`config.mk`:
```
export PLATFORM = ihp-sg13g2
export DESIGN_NAME = desplazador_secuencial
export DESIGN_NICKNAME = d
export VERILOG_FILES = /design/src/rtl/desplazador_pkg.sv /design/src/rtl/desplazamiento_unitario.sv /design/src/rtl/desplazador_secuencial.sv
export SDC_FILE = /design/constraint.sdc
export NUM_CORES = 1
export LEC_CHECK = 0
export CAP_MARGIN = 20
export CORE_MARGIN = 22
export CORE_UTILIZATION = 54
export DETAILED_ROUTE_END_ITERATION = 10
export DONT_BUFFER_PORTS = 1
export PLACE_DENSITY = 0.72
export SYNTH_ARGS = -nofsm -noshare
export SYNTH_HDL_FRONTEND = slang
export SYNTH_SLANG_ARGS = --single-unit
export TNS_END_PERCENT = 50
```
`constraint.sdc`:
```
create_clock -name clk -period 1.26 [get_ports clk]
set_input_delay 0.063 -clock clk [delete_from_list [all_inputs] [get_ports clk]]
set_output_delay 0.063 -clock clk [all_outputs]
set_load 0.02 [all_outputs]
```
`src/rtl/desplazador_pkg.sv`:
```
// Shared constants for the sequential shifter: mode codes and FSM state encoding.
// Latency: n/a (definitions only).
// Backpressure: n/a.
package desplazador_pkg;

  localparam logic [1:0] MODO_SLL = 2'b00;
  localparam logic [1:0] MODO_SRL = 2'b01;
  localparam logic [1:0] MODO_SRA = 2'b10;
  localparam logic [1:0] MODO_ROL = 2'b11;

  typedef enum logic [1:0] {
    IDLE  = 2'd0,
    SHIFT = 2'd1,
    DONE  = 2'd2
  } state_t;

endpackage

```
`src/rtl/desplazamiento_unitario.sv`:
```
// One-position shift/rotate step for all four modes, plus the bit shifted out.
// Latency: combinational.
// Backpressure: none; pure function of its inputs.
module desplazamiento_unitario
  import desplazador_pkg::*;
#(
  parameter int N = 8
) (
  input  logic [N-1:0] data,
  input  logic [1:0]   modo,
  output logic [N-1:0] next,
  output logic         out
);

  // Select the single-step result and the bit that leaves the word.
  always_comb begin
    next = data;
    out  = 1'b0;
    case (modo)
      MODO_SLL: begin
        out  = data[N-1];
        next = {data[N-2:0], 1'b0};
      end
      MODO_SRL: begin
        out  = data[0];
        next = {1'b0, data[N-1:1]};
      end
      MODO_SRA: begin
        out  = data[0];
        next = {data[N-1], data[N-1:1]};
      end
      default: begin
        // ROL: the top bit wraps around into bit 0.
        out  = data[N-1];
        next = {data[N-2:0], data[N-1]};
      end
    endcase
  end

endmodule

```
`src/rtl/desplazador_secuencial.sv`:
```
// Iterative multi-mode shifter: one bit position per clock under start/busy/done.
// Latency: done is high shamt cycles after the accept edge (next cycle for shamt=0).
// Backpressure: start is only honoured in IDLE; requests while busy are dropped.
module desplazador_secuencial
  import desplazador_pkg::*;
#(
  parameter int N  = 8,
  parameter int SW = $clog2(N)
) (
  input  logic          clk,
  input  logic          rst,
  input  logic          start,
  input  logic [N-1:0]  A,
  input  logic [SW-1:0] shamt,
  input  logic [1:0]    modo,
  output logic [N-1:0]  Y,
  output logic          carry,
  output logic          busy,
  output logic          done
);

  state_t        r_state;
  logic [N-1:0]  r_work;
  logic [SW-1:0] r_cnt;
  logic [1:0]    r_modo;
  logic          r_carry_int;
  logic [N-1:0]  r_y;
  logic          r_carry;
  logic          r_busy;
  logic          r_done;

  logic [N-1:0]  w_next;
  logic          w_out;

  desplazamiento_unitario #(.N(N)) u_paso (
    .data (r_work),
    .modo (r_modo),
    .next (w_next),
    .out  (w_out)
  );

  // Control FSM, counter, work register and registered outputs.
  always_ff @(posedge clk) begin
    if (rst) begin
      r_state     <= IDLE;
      r_work      <= '0;
      r_cnt       <= '0;
      r_modo      <= MODO_SLL;
      r_carry_int <= 1'b0;
      r_y         <= '0;
      r_carry     <= 1'b0;
      r_busy      <= 1'b0;
      r_done      <= 1'b0;
    end else begin
      case (r_state)
        IDLE: begin
          r_done <= 1'b0;
          if (start) begin
            r_work      <= A;
            r_cnt       <= shamt;
            r_modo      <= modo;
            r_carry_int <= 1'b0;
            r_busy      <= 1'b1;
            if (shamt == '0) begin
              // Zero-length shift: result is the operand, nothing left the word.
              r_state <= DONE;
              r_y     <= A;
              r_carry <= 1'b0;
              r_done  <= 1'b1;
            end else begin
              r_state <= SHIFT;
            end
          end
        end
        SHIFT: begin
          r_work      <= w_next;
          r_carry_int <= w_out;
          r_cnt       <= r_cnt - 1'b1;
          if (r_cnt == SW'(1)) begin
            // Final step: publish the step result directly as it lands.
            r_state <= DONE;
            r_y     <= w_next;
            r_carry <= w_out;
            r_done  <= 1'b1;
          end
        end
        DONE: begin
          r_state <= IDLE;
          r_busy  <= 1'b0;
          r_done  <= 1'b0;
        end
        default: begin
          r_state <= IDLE;
          r_busy  <= 1'b0;
          r_done  <= 1'b0;
        end
      endcase
    end
  end

  assign Y     = r_y;
  assign carry = r_carry;
  assign busy  = r_busy;
  assign done  = r_done;

endmodule

```
==> impl_metrics.yaml <==
outcome:
  status: "finished clean"
setup_path:
  startpoint_type: "register"
  r2r_slack_ns: 0.12
  critical-path-max-stage-delay_ns: 0.37
  criticalPathCategory: "reg2reg"
  critPathArrivalTime_ns: 1.24
  cpMaxStageDelayCell: "dlygate4sd3_1"
  crit_chain: "nand2b_1 > buf_1 > nor2_2 > nand2_1 > a21oi_1 > dlygate4sd3_1"
  crit_family: "buffers and inverters"
  cp.required_ns: 1.36
  cp_max_fo: 8
  cp-end-kind: "register"
  worst-path-buf-inv: 2
yosys:
  avgSynthCellArea_sq_um: 16.3
  yosys_warnings: 1
  ys_types: 24
  netlist_area_sq_um: 2490
  ys_seq_elements: 26
  ys_seq_area_share_pct: 51.1
  synthCells: 153
cells_and_area:
  final_cells: 193
  drive_gt1_share_pct: 4.66
  antenna_cells: 0
  syn2layout_area_growth_pct: 12.9
  nets: 209
routing:
  top_layer: "Metal4"
  vias_per_cell: 6.37
  first_pass_iters: 4
  wl_metal2_microns: 2540
  wl_metal3_microns: 2110
  wl_per_cell_microns: 24.9
  drt_first_iter_violations: 116
  wl_metal4_microns: 161
  drt-total-wl_microns: 4810
  drc: 0
  vias: 1229
  ant_nets: 0
floorplanning:
  start_util_pct: 57.3
  die_y_microns: 112
  io_pins: 27
  die_x_microns: 112
  row_count: 17
  taps: 0
  coreArea_sq_um: 4350
  dieArea_sq_um: 12500
power_and_ir_drop:
  ir_worst_vdd_mv: 2.31
  power_density_nw_per_um2: 600
  p_leak_nw: 107
cts:
  clk_latency_ns: 0.21
  clock_path_buffers: 2
  htreeDepth: 2
  cts_buffers: 5
  root_buffer: "buf_2"
  cts.reportedPaths.clkPinSlew_ns: 0.08
  tritoncts: "done"
  cts_sinks: 26
grt:
  grt_max_degree: 10
  grt_pass1_wl_microns: 7570
  grt_pass1_vias: 1217
  track_usage_pct: 5.55
  grt_overflow: 0
  antenna_found_initial: 0
sta:
  rsz0062_at_grt: "false"
  slew_violations: 0
  skew_ns: 0.0136
  timing.fmax_mhz: 880
  setup-tns-final_ns: 0
  worst-slew-pin-transition_ns: 0.254
  period_minus_slack_ns: 1.14
  fin_crit_sh_pct: 90.2
  drv_fanout: 0
  hold_ws_ns: 0.0135
  hold_viol_final: 0
  setup_viol: 0
  slew-limit-headroom_pct: 89.9
placement:
  placedCellCount: 180
  place_congestion: 0.497
  numPortBuffers: 0
  dp_hpwl_microns: 3710
flow_run:
  maxCapViolCount: 0
worst_hold_path:
  hp-class: "in2reg"
[cells by family after synthesis]
kind of cell	count (synthesis)	synth area share, %
multiplexers	7	5.10
other	1	0.291
flip-flops	26	51.1
AND/OR/NAND/NOR	56	21.0
XOR/XNOR	1	0.583
buffers and inverters	17	5.10
AO/OA/AOI/OAI	45	16.8
[layout by cell type (no fill, tap or decap), types with 3 or more instances in the layout]
cell           netlist  routed
tiehi                1      26
o21ai_1             26      26
dfrbpq_1            26      25
a21oi_1             16      16
nand3_1             14      14
buf_1                5      12
inv_1                8      10
nand4_1              9       9
and2_1               8       8
mux2_1               7       7
buf_2                2       6
nand2_1              5       5
nand2b_1             4       4
nor2_1               5       4
dlygate4sd3_1        0       4
or3_1                3       3
nor3_1               3       3
[where the power goes]
| part | switching (W) | total, W | internal [W] |
|---|---|---|---|
| clock | 0.000169 | 0.000254 | 0.0000847 |
| combinational | 0.000119 | 0.000208 | 0.0000886 |
| sequential | 0.0000455 | 0.00123 | 0.00118 |
| total | 0.000334 | 0.00169 | 0.00135 |
[registers in the layout (all words and copies together) (netlist names)]
register / flops
Y: 8
r_work: 8
r_cnt: 3
r_modo: 2
r_state: 2
busy: 1
carry: 1
done: 1
[repair_timing]
item | 4_1_cts | 5_1_grt
setup buffers | 0 | 1
hold endpoints to repair | 9 | 0
resized for setup | 0 | 2
hold buffers | 4 | 0
setup endpoints to repair | 0 | 5
[through the flow]
step                power (W)  util (%)  setup slack (ns)  area (sq um)
CTS                   0.00169      64.2            0.0495          2790
detailed placement    0.00144      61.4            0.0732          2670
floorplan             0.00139         -             0.235          2670
global route          0.00174      64.7            0.0330          2810
global placement      0.00144      61.4             0.146          2670
finish                0.00169      64.7             0.124          2810
[worst paths after layout]
path                            cells after the start        from        end
worst min-delay path                                2    shamt[0]   r_cnt[0]
worst max register to register                      6  r_state[1]  r_modo[0]
worst min register to register                      2   r_work[1]  r_work[1]
worst max-delay path                                6  r_state[1]  r_modo[0]
[final cells by class]
type | instances | area (sq um)
Fill cell | 223 | 1540
Sequential cell | 26 | 1280
Multi-Input combinational cell | 109 | 1090
Tie cell | 26 | 189
Timing Repair Buffer | 17 | 161
Clock buffer | 5 | 45.4
Inverter | 8 | 43.5
Clock inverter | 2 | 10.9
[layer usage]
layer | GRT usage, % | up-vias
Metal1 | - | 614
Metal2 | 14.4 | 571
Metal3 | 8.39 | 44
Metal4 | 0.233 | 0
Metal5 | 0 | -
[cells in the mapped netlist]
library cell / instances / area share (%)
nand2b_1: 4 / 1.5
xnor2_1: 1 / 0.58
dfrbpq_1: 26 / 51
buf_2: 2 / 0.73
or2_1: 2 / 0.73
buf_1: 5 / 1.5
o21ai_1: 26 / 9.5
a21o_1: 1 / 0.51
a22oi_1: 1 / 0.44
mux2_1: 7 / 5.1
nand2_1: 5 / 1.5
a221oi_1: 1 / 0.58
nor2b_1: 2 / 0.73
buf_4: 2 / 1.2
nand3_1: 14 / 5.1
or3_1: 3 / 1.5
nor3_1: 3 / 1.1
tiehi: 1 / 0.29
nand4_1: 9 / 3.9
inv_1: 8 / 1.7
and2_1: 8 / 2.9
nand2b_2: 1 / 0.58
nor2_1: 5 / 1.5
a21oi_1: 16 / 5.8
[worst reg2reg max path, delay by kind of cell (launching register included)]
family          cells  stage delay (ns)
compound gates      1             0.06
simple gates        3             0.24
buf+inv             2             0.49
flops               1             0.24
No activity file was read; power rests on OpenSTA's default activity.
